<file path="src/rtl/oclib_apb_to_regs.sv">
// APB slave exposing NumRegs 32-bit registers; optional LOCK on reg 0
// (macro OCLIB_APB_TO_REGS_LOCK_EN). Ports: clock, reset, apb, apbFb, regOut.
package oclib_pkg;
  localparam bit True  = 1'b1;
  localparam bit False = 1'b0;

  typedef struct packed {
    logic        select;
    logic        enable;
    logic        write;
    logic [31:0] address;
    logic [31:0] wdata;
  } apb_s;

  typedef struct packed {
    logic        ready;
    logic        error;
    logic [31:0] rdata;
  } apb_fb_s;
endpackage

module oclib_apb_to_regs #(
  parameter type         ApbType       = oclib_pkg::apb_s,
  parameter type         ApbFbType     = oclib_pkg::apb_fb_s,
  parameter int          NumRegs       = 8,
  parameter int          WaitStates    = 0,
  parameter bit          ApbSlaveError = oclib_pkg::True,
  parameter logic [31:0] ResetValue    = 32'h0
) (
  input  logic                    clock,
  input  logic                    reset,
  input  ApbType                  apb,
  output ApbFbType                apbFb,
  output logic [NumRegs*32-1:0]   regOut
);

  localparam int IdxW = $clog2(NumRegs);

  typedef enum logic [1:0] {
    StIdle,
    StWait,
    StResp,
    StDone
  } state_e;

  state_e      state_q, state_d;
  logic [3:0]  cnt_q, cnt_d;
  ApbFbType    fb_q, fb_d;
  logic [31:0] regs_q [NumRegs];
  logic [31:0] regs_d [NumRegs];

  logic            req;
  logic [IdxW-1:0] idx;
  logic            hi_set;
  logic            in_range;
  logic            locked;
  logic            go;
  logic [31:0]     rd_val;

  assign req    = apb.select && apb.enable;
  assign idx    = apb.address[IdxW+1:2];
  assign hi_set = |(apb.address >> (IdxW + 2));

  // Non power-of-two counts leave holes at the top of the index space.
  assign in_range = !hi_set &&
                    ({1'b0, idx} < (IdxW+1)'(NumRegs));

`ifdef OCLIB_APB_TO_REGS_LOCK_EN
  assign locked = regs_q[0][0] && (idx != '0);
`else
  assign locked = 1'b0;
`endif

  always_comb begin
    rd_val = '0;
    for (int i = 0; i < NumRegs; i++) begin
      if (IdxW'(i) == idx) rd_val = regs_q[i];
    end
  end

  always_comb begin
    state_d = state_q;
    cnt_d   = cnt_q;
    fb_d    = '0;
    regs_d  = regs_q;
    go      = 1'b0;
    unique case (state_q)
      StIdle: begin
        if (req) begin
          cnt_d = 4'(WaitStates);
          if (WaitStates > 0) begin
            state_d = StWait;
          end else begin
            state_d = StResp;
            go      = 1'b1;
          end
        end
      end
      StWait: begin
        if (cnt_q == 4'd1) begin
          state_d = StResp;
          cnt_d   = '0;
          go      = 1'b1;
        end else begin
          cnt_d = cnt_q - 4'd1;
        end
      end
      StResp: state_d = StDone;
      StDone: if (!req) state_d = StIdle;
      default: state_d = StIdle;
    endcase

    // Response and write commit share the edge that enters StResp.
    if (go) begin
      fb_d.ready = 1'b1;
      if (apb.write) begin
        if (in_range && !locked) begin
          for (int i = 0; i < NumRegs; i++) begin
            if (IdxW'(i) == idx) regs_d[i] = apb.wdata;
          end
        end else begin
          fb_d.error = ApbSlaveError;
        end
      end else if (in_range) begin
        fb_d.rdata = rd_val;
      end else begin
        fb_d.error = ApbSlaveError;
      end
    end
  end

  always_ff @(posedge clock or posedge reset) begin
    if (reset) begin
      state_q <= StIdle;
      cnt_q   <= '0;
      fb_q    <= '0;
      for (int i = 0; i < NumRegs; i++) regs_q[i] <= ResetValue;
    end else begin
      state_q <= state_d;
      cnt_q   <= cnt_d;
      fb_q    <= fb_d;
      for (int i = 0; i < NumRegs; i++) regs_q[i] <= regs_d[i];
    end
  end

  assign apbFb = fb_q;

  for (genvar g = 0; g < NumRegs; g++) begin : g_out
    assign regOut[32*g +: 32] = regs_q[g];
  end

endmodule

</file>
<file path="config.mk">
export PLATFORM = asap7
export DESIGN_NAME = oclib_apb_to_regs
export DESIGN_NICKNAME = d
export VERILOG_FILES = /design/src/rtl/oclib_apb_to_regs.sv
export SDC_FILE = /design/constraint.sdc
export NUM_CORES = 1
export LEC_CHECK = 0
export BUFFER_PORTS_ARGS = -buffer_cell BUFx2_ASAP7_75t_R
export CORE_MARGIN = 1.2
export CORE_UTILIZATION = 35
export CORNER = BC
export CTS_BUF_LIST = BUFx16f_ASAP7_75t_R
export DETAILED_ROUTE_END_ITERATION = 8
export SLEW_MARGIN = 5
export SYNTH_ARGS = -nofsm -noshare
export SYNTH_HDL_FRONTEND = slang
export SYNTH_SLANG_ARGS = --single-unit
</file>
<file path="constraint.sdc">
# times in ps, capacitances in fF
create_clock -name clock -period 1110 [get_ports clock]
set_input_delay 166.5 -clock clock [delete_from_list [all_inputs] [get_ports clock]]
set_output_delay 166.5 -clock clock [all_outputs]
set_load 1 [all_outputs]
</file>
* After elaboration in Yosys (flattened, before gate mapping)
Index checks and enable logic that the tools add are counted.
** Operators by class
- $add $sub $neg :: 1
- Eq/ne operators :: 14
- Mux-type cells :: 22
- Bitwise logic cells :: 1
- Reductions and logical operators :: 15
** Operators with widths (count)
- $mux 32 :: 10
- $mux 34 :: 1
- $reduce_and 4->1 :: 8
- $reduce_or 27->1 :: 1
- $eq 3x3->1 const A :: 4
- $mux 4 :: 2
- $pmux 2 s4 :: 1
- $pmux 4 s2 :: 1
- $eq 2x3->1 const A :: 2
- $mux 2 :: 3
- $ne 2x2->1 const B :: 3
- $eq 2x2->1 const B :: 2
- $eq 4x1->1 const B :: 1
- $sub 4x1->4 const B :: 1
- $eq 1x3->1 const A :: 1
- $logic_not 3->1 :: 1
- $mux 1 :: 3
- $reduce_and 3->1 :: 1
- $eq 2x1->1 const B :: 1
- $logic_not 2->1 :: 1
- $pmux 1 s2 :: 1
- $reduce_and 2->1 :: 1
- $reduce_bool 2->1 :: 1
- $logic_and 1x1->1 :: 1
- $not 1->1 :: 1
** Word-level totals
- Register bits after elaboration :: 296
- Input bits :: 69
- Output and inout port bits :: 290

* Logic depth before layout (Yosys ltp)
Gate-level depths: netlist (run 1).
- Depth in word-level cells :: 12
- Depth in mapped cells :: 7

* Least setup slack after synthesis (run 1)
OpenSTA, ideal clock, no wires.
- Path kind :: input to register
- From :: in apb[53] (netlist bit)
- To :: reg regs_q (netlist bit regOut[224])
- Setup time :: 15.1 ps
- Arrival time :: 339.7 ps
- Data required time :: 1094.9 ps
- Path slack :: 755.2 ps
- Stages on the path :: 7
- Path buffers :: 2
- Path through :: OR4x1 > OR5x1 > OR3x2 > OR5x1 > BUFx6f > BUFx12f > AOI21x1
** On the way
- Word-level cells in the longest chain between the ends :: 3
** RTL lines
- start: declaration :: RTL line 32 : input ApbType apb,
- $reduce_or 27->1 :: RTL line 62 : assign hi_set = |(apb.address >> (IdxW + 2));
- $not 1->1 (no line)
- $reduce_and 4->1 (no line)
- end: declaration :: RTL line 49 : logic [31:0] regs_q [NumRegs];
No other way between the ends.
A chain may end at the register's enable or synchronous reset.

* Worst setup path after layout (run 1)
- From :: in apb[36] (netlist bit)
- To :: reg regs_q (netlist bit regOut[108])
** On the way
- Word-level cells in the longest chain between the ends :: 2
** RTL lines
- $eq 2x3->1 :: RTL line 119 : if (IdxW'(i) == idx) regs_d[i] = apb.wdata;
- $reduce_and 4->1 (no line)
No other way between the ends.

==> flow_summary.json, run 1 <==
{
  "status": "finished, violations left",
  "violations": "max-slew violations",
  "wl_m2_um": 2690,
  "synth_flop_cell": "DFFASRHQNx1",
  "synth_top_area_share_pct": 51.1,
  "seq_area_um2": 112,
  "maxCapViolations": 0,
  "min-delay-start": "regOut[229]",
  "p_leak_nw": 141,
  "yosysTopAreaCell": "DFFASRHQNx1",
  "rr_worst_depth": 6,
  "critPathLaunchType": "input pin",
  "drt_wl_total_um": 7380,
  "gp_congestion": 0.575,
  "synth_area_per_cell_um2": 0.145,
  "io_pins": 359,
  "clockBufferDepth": 3,
  "report.final.slew_viol_count": 43,
  "yosysMostFrequentCell": "INVx1",
  "postCtsSetupBuffers": 0,
  "cts_tree": "done",
  "clock_latency_ps": 63,
  "port-buffer-count": 356,
  "async_flop_share_pct": 100,
  "power_density_mw_per_mm2": 2460,
  "crit_chain": "BUFx2 > INVx1 > AND3x1 > OA211x2 > AO21x1 > OA21x2",
  "final.setup_skew_ps": 9.65,
  "diodes": 0,
  "p_comb_share_pct": 12.4,
  "yosys_warnings": 1,
  "drcViolationCount": 0,
  "ys_seq_area_share_pct": 51.1,
  "period_needed_ps": 525,
  "cts_hold_buf": 0,
  "drt_iter0_drc": 460,
  "dp_slack_ps": 538,
  "clk_pin_slew_ps": 13,
  "synth_area_leaders": "DFFASRHQNx1 (51%), OA21x2 (11%), AO21x1 (10%), INVx1 (6.9%), AOI221x1 (3.3%)",
  "whs_path_depth": 1,
  "switching_share_pct": 34.0,
  "crit_path_end_kind": "flop",
  "dr.pass1.iters": 5,
  "track_usage_pct": 11.3,
  "initial_core_util_pct": 35.4,
  "worstMarginPinSlew_ps": 374,
  "grt_pass1_wl_um": 10400,
  "min_to": "regOut[229]",
  "ys_ff_latch": 296,
  "drive_above_1_share_pct": 34.6,
  "die_y_um": 27.5,
  "final-hold-violation-count": 0,
  "grt_pass1_vias": 15600,
  "m4_length_um": 897,
  "rsz0062_at_grt": "no",
  "netlist_area_um2": 220,
  "path_max_fanout": 42,
  "clockPowerShare_pct": 49.3,
  "syn-instance-count": 1518,
  "r2r_slack_ps": 774,
  "grt_max_degree": 156,
  "avgViaCountPerCell": 7.95,
  "dr_wl_m3_um": 3490,
  "min_period_over_period_pct": 47.3,
  "overflow": 0,
  "cts-root-buf": "BUFx16f",
  "max_freq_mhz": 1900,
  "required_ps": 1160,
  "synth.distinct_cells": 29,
  "cts.sinks": 296,
  "max-vdd-ir-drop_mv": 1.84,
  "rr_endpoint": "regOut[243]",
  "vias": 18000,
  "internal-power_mw": 0.424,
  "fillers": 3163,
  "slew_headroom_pct": -16.8,
  "nets": 2144,
  "switchingPower_mw": 0.219,
  "cts_resized": 0,
  "synth_common_cells": "INVx1 (345), DFFASRHQNx1 (296), AO21x1 (261), OA21x2 (229), BUFx2 (97)",
  "pwr-share-seq_pct": 38.3,
  "cts_buffers": 18,
  "die_area_um2": 754,
  "cp_slowest_stage_delay_ps": 116,
  "area_growth_pct": 18.9,
  "worst-setup-path-type": "input pin to flop",
  "core_area_um2": 621,
  "r2r-start": "state_q[0]",
  "multiInputGateArea_um2": 81.1,
  "holdCritPathClass": "flop to flop",
  "postRouteAntennaNets": 0,
  "wire_per_inst_um": 3.25,
  "crit_path_top_delay_cell": "OA211x2",
  "worstPathArrival_ps": 575,
  "fin_ws_ps": 585,
  "dp_hpwl_um": 4780,
  "rows": 92,
  "tns_ps": 0,
  "die_x_um": 27.5,
  "htreeDepth": 1,
  "setup_viol": 0
}
critical path, delay by kind of cell:
kind,cells,cell delay (ps)
AO/OA/AOI/OAI,3,159
buffers and inverters,2,114
AND/OR/NAND/NOR,1,107
worst max-delay path by stage:
stage          startpoint           to  slack, ps  cells after the start
2_1_floorplan       reset     apbFb[0]        378                      1
6_report          apb[36]  regOut[108]        585                      6
3_5_place_dp      apb[36]  regOut[107]        538                      6
4_1_cts           apb[36]  regOut[108]        597                      6
5_1_grt           apb[36]  regOut[108]        581                      6
3_3_place_gp      apb[36]  regOut[108]        543                      6
routing by layer:
layer  track usage (%)  up-vias  share of wire (%)
M5                2.70        0                4.1
M3                22.6     1476                 47
M2                26.3    10300                 36
M6                   0        0                  0
M4                3.73      260                 12
M1                   -     5979                  -
M7                   0        -                  0
power groups by stage:
stage | logic (mW) | clock network, mW | registers [mW]
floorplan | 0.0587 | 0 | 0.254
global placement | 0.0783 | 0 | 0.252
detailed placement | 0.0790 | 0 | 0.253
CTS | 0.0792 | 0.319 | 0.247
global route | 0.0838 | 0.331 | 0.246
finish | 0.0799 | 0.317 | 0.246
cell type report:
| cell class | count | share of cell area, % |
|---|---|---|
| flip-flops and latches | 296 | 43.0 |
| multi-input cells | 751 | 31.0 |
| repair buffers | 366 | 10.4 |
| inverters | 346 | 5.81 |
| tie cells | 296 | 4.96 |
| clock buffers | 19 | 2.33 |
| well taps | 184 | 2.05 |
| clock inverters | 13 | 0.430 |
state kept, by name, indices dropped and copies added, names as in the netlist:
name,cells
regOut,256
apbFb,34
cnt_q,4
state_q,2
cells in the final DEF, fill, tap and decap left out, types with 4 or more instances in the layout:
| master | synthesis | routed |
|---|---|---|
| INVx1 | 345 | 347 |
| NOR2x1 | 4 | 4 |
| OR3x1 | 8 | 8 |
| OR5x1 | 4 | 4 |
| OR4x1 | 4 | 4 |
| AO21x1 | 261 | 261 |
| AOI221x1 | 35 | 35 |
| AND5x1 | 34 | 34 |
| AO221x1 | 13 | 13 |
| OA21x2 | 229 | 229 |
| BUFx3 | 1 | 6 |
| OR5x2 | 7 | 7 |
| DFFASRHQNx1 | 296 | 296 |
| AOI21x1 | 33 | 33 |
| TIEHIx1 | 1 | 296 |
| AND3x1 | 9 | 8 |
| INVx2 | 1 | 7 |
| OA222x2 | 35 | 35 |
| BUFx2 | 97 | 356 |
| OA211x2 | 47 | 47 |
| BUFx16f | 0 | 20 |
| NAND2x1 | 19 | 19 |
logic make-up after synthesis:
logic type             share of synthesized area (%)
and+or+nand+nor                                 4.66
other                                         0.0199
buffers and inverters                           12.0
DFF                                             51.1
AOI/OAI and AO/OA                               32.2
through the flow:
step | power, mW | area [um^2] | cells | hold WS, ps | utilization (%)
after global placement | 0.331 | 254 | 2238 | 43.6 | 40.8
after floorplan | 0.312 | 233 | 1813 | 42.0 | -
after CTS | 0.645 | 261 | 2270 | 44.3 | 42.0
after global routing | 0.661 | 261 | 2271 | 45.2 | 42.1
after detailed placement | 0.331 | 254 | 2238 | 43.9 | 40.8
final | 0.644 | 261 | 2271 | 43.9 | 42.1
Power figures use the tool's default switching activity.
==> run 2: changes to the inputs <==
--- a/config.mk
+++ b/config.mk
@@ -5,6 +5,7 @@
 export SDC_FILE = /design/constraint.sdc
 export NUM_CORES = 1
 export LEC_CHECK = 0
+export ABC_AREA = 1
 export BUFFER_PORTS_ARGS = -buffer_cell BUFx2_ASAP7_75t_R
 export CORE_MARGIN = 1.2
 export CORE_UTILIZATION = 35
==> constraint.sdc (replaced) <==
# times in ps, capacitances in fF
create_clock -name clock -period 430 [get_ports clock]
set_input_delay 64.5 -clock clock [delete_from_list [all_inputs] [get_ports clock]]
set_output_delay 64.5 -clock clock [all_outputs]
set_load 1 [all_outputs]
==> run 2 against run 1 <==
- sequential power grew 140%
- routed wire length grew 11%
- the run now ends clean
- setup slack lost 460 ps
- critical path type is now flop to flop
- synthesized cell count rose by 28%
==> flow_summary.json, run 2 <==
{
  "setup_viol": 0,
  "worst-setup-path-type": "flop to flop",
  "final.setup_skew_ps": 9.43,
  "nets": 2556,
  "track_usage_pct": 9.68,
  "final_common_cell": "BUFx2",
  "wire_per_inst_um": 2.95,
  "avgViaCountPerCell": 7.22,
  "clockBufferDepth": 3,
  "fin_area_um2": 336,
  "async_flop_share_pct": 100,
  "holdCritPathClass": "input pin to async pin",
  "dp_hpwl_um": 5820,
  "vias": 20000,
  "cts.sinks": 296,
  "port-buffer-count": 356,
  "synth_area_leaders": "DFFASRHQNx1 (37%), NOR3x1 (17%), AOI21x1 (10%), NOR2x2 (9.8%), BUFx12f (4.7%)",
  "finalNonFillerCells": 2764,
  "status": "complete, no violations",
  "postCtsSetupBuffers": 0,
  "cts_hold_buf": 0,
  "synth_top_area_share_pct": 37.5,
  "p_leak_nw": 159,
  "yosys_warnings": 1,
  "grt_max_degree": 68,
  "yosysMostFrequentCell": "NOR3x1",
  "maxCapViolations": 0,
  "min_period_over_period_pct": 71.5,
  "dpl-instance-area_um2": 328,
  "cts_resized": 0,
  "period_needed_ps": 307,
  "crit_path_end_kind": "flop",
  "syn-instance-count": 1939,
  "pwr-share-seq_pct": 34.8,
  "worstPathArrival_ps": 350,
  "io_pins": 359,
  "slew_headroom_pct": 40.9,
  "max-vdd-ir-drop_mv": 3.28,
  "diodes": 0,
  "netlist_area_um2": 299,
  "gp_congestion": 0.559,
  "ys_ff_latch": 296,
  "grt_pass1_wl_um": 11800,
  "grt_pass1_vias": 18100,
  "final-hold-violation-count": 0,
  "ys_seq_area_share_pct": 37.5,
  "switchingPower_mw": 0.637,
  "utilization_pct": 39.9,
  "cp-startpoint": "cnt_q[0]",
  "power_density_mw_per_mm2": 5130,
  "dr.pass1.iters": 4,
  "synth_common_cells": "NOR3x1 (320), DFFASRHQNx1 (296), AOI21x1 (257), INVx1 (247), NOR2x2 (201)",
  "worstMarginPinSlew_ps": 189,
  "die_area_mm2": 0.00100,
  "switching_share_pct": 37.0,
  "drt_wl_total_um": 8170,
  "die_x_um": 31.6,
  "clockPowerShare_pct": 49.3,
  "area_growth_pct": 12.2,
  "report.final.slew_viol_count": 0,
  "die_y_um": 31.6,
  "rows": 107,
  "max_freq_mhz": 3250,
  "internal-power_mw": 1.09,
  "clock_latency_ps": 63,
  "overflow": 0,
  "p_comb_share_pct": 15.9,
  "cts_buffers": 19,
  "drt_iter0_drc": 299,
  "initial_core_util_pct": 35.5,
  "required_ps": 473,
  "critPathLaunchType": "flop",
  "drcViolationCount": 0,
  "r2r-start": "cnt_q[0]",
  "tns_ps": 0,
  "rsz0062_at_grt": "no",
  "cts_tree": "done",
  "finalPower_mw": 1.72,
  "cts-root-buf": "BUFx16f",
  "postRouteAntennaNets": 0,
  "synth.distinct_cells": 31,
  "largest_reg_flops": 256,
  "path_max_fanout": 28,
  "layout_common_cells": "BUFx2 (356), NOR3x1 (320), DFFASRHQNx1 (296), TIEHIx1 (296), AOI21x1 (257)",
  "synth_flop_cell": "DFFASRHQNx1",
  "dp_cells": 2734,
  "clk_pin_slew_ps": 14,
  "drive_above_1_share_pct": 32.1,
  "htreeDepth": 1,
  "fillers": 4119,
  "yosysTopAreaCell": "DFFASRHQNx1",
  "core_area_um2": 842,
  "synth_area_per_cell_um2": 0.154
}
-- run 2: power groups by stage --
stage	Sequential, mW	Clock [mW]	Combinational, mW
after floorplan	0.613	0	0.228
after global placement	0.613	0	0.271
after detailed placement	0.614	0	0.274
after CTS	0.599	0.863	0.274
after global routing	0.599	0.894	0.288
final	0.599	0.850	0.274
-- run 2: final cells by class --
cell class	instances	area (um^2)	share of cell area [%]
inverters	311	14.7	4.38
repair buffers	413	32.0	9.52
clock inverters	11	1.50	0.447
well taps	268	7.81	2.33
multi-input cells	1150	149	44.2
tie cells	296	12.9	3.85
clock buffers	19	6.09	1.81
flip-flops and latches	296	112	33.4
-- run 2: cell families after synthesis --
family / synth area share (%)
AND/OR/NAND/NOR: 35.5
buffers and inverters: 12.9
AO/OA/AOI/OAI: 14.0
flip-flops: 37.5
XOR/XNOR: 0.107
other: 0.0146
-- run 2: metrics by stage --
step           hold slack [ps]  setup WS (ps)
2_1_floorplan             49.7           86.8
3_3_place_gp              49.9           60.0
3_5_place_dp              50.1           66.7
4_1_cts                   7.94            124
5_1_grt                   13.2            107
6_report                  17.0            123
-- run 2: worst max-delay path, cell delays in order, from the launching register on --
cell and delay (ps):
DFFASRHQNx1 56, OR3x2 34, AOI21x1 24, NAND2x2 11, NOR2x2 48, BUFx3 50
AOI21x1 19, NOR2x2 9
-- run 2: per-layer routing --
metal  GRT usage, %  vias to the layer above  routed length, um
M7                0                        -                  0
M5             1.68                        0                248
M6                0                        0                  0
M1                -                     6920                  -
M3             19.7                     1261               3960
M4             3.02                      238                831
M2             22.6                    11500               3130
-- run 2: final timing paths --
check | depth (start not counted) | endpoint | slack [ps]
max reg2reg | 7 | regOut[94] | 123
max | 7 | regOut[94] | 123
min in group clock | 3 | state_q[1] | 17
min reg2reg | 2 | apbFb[7] | 50
min | 2 | regOut[197] | 17
max in group asynchronous | 3 | cnt_q[3] | 296
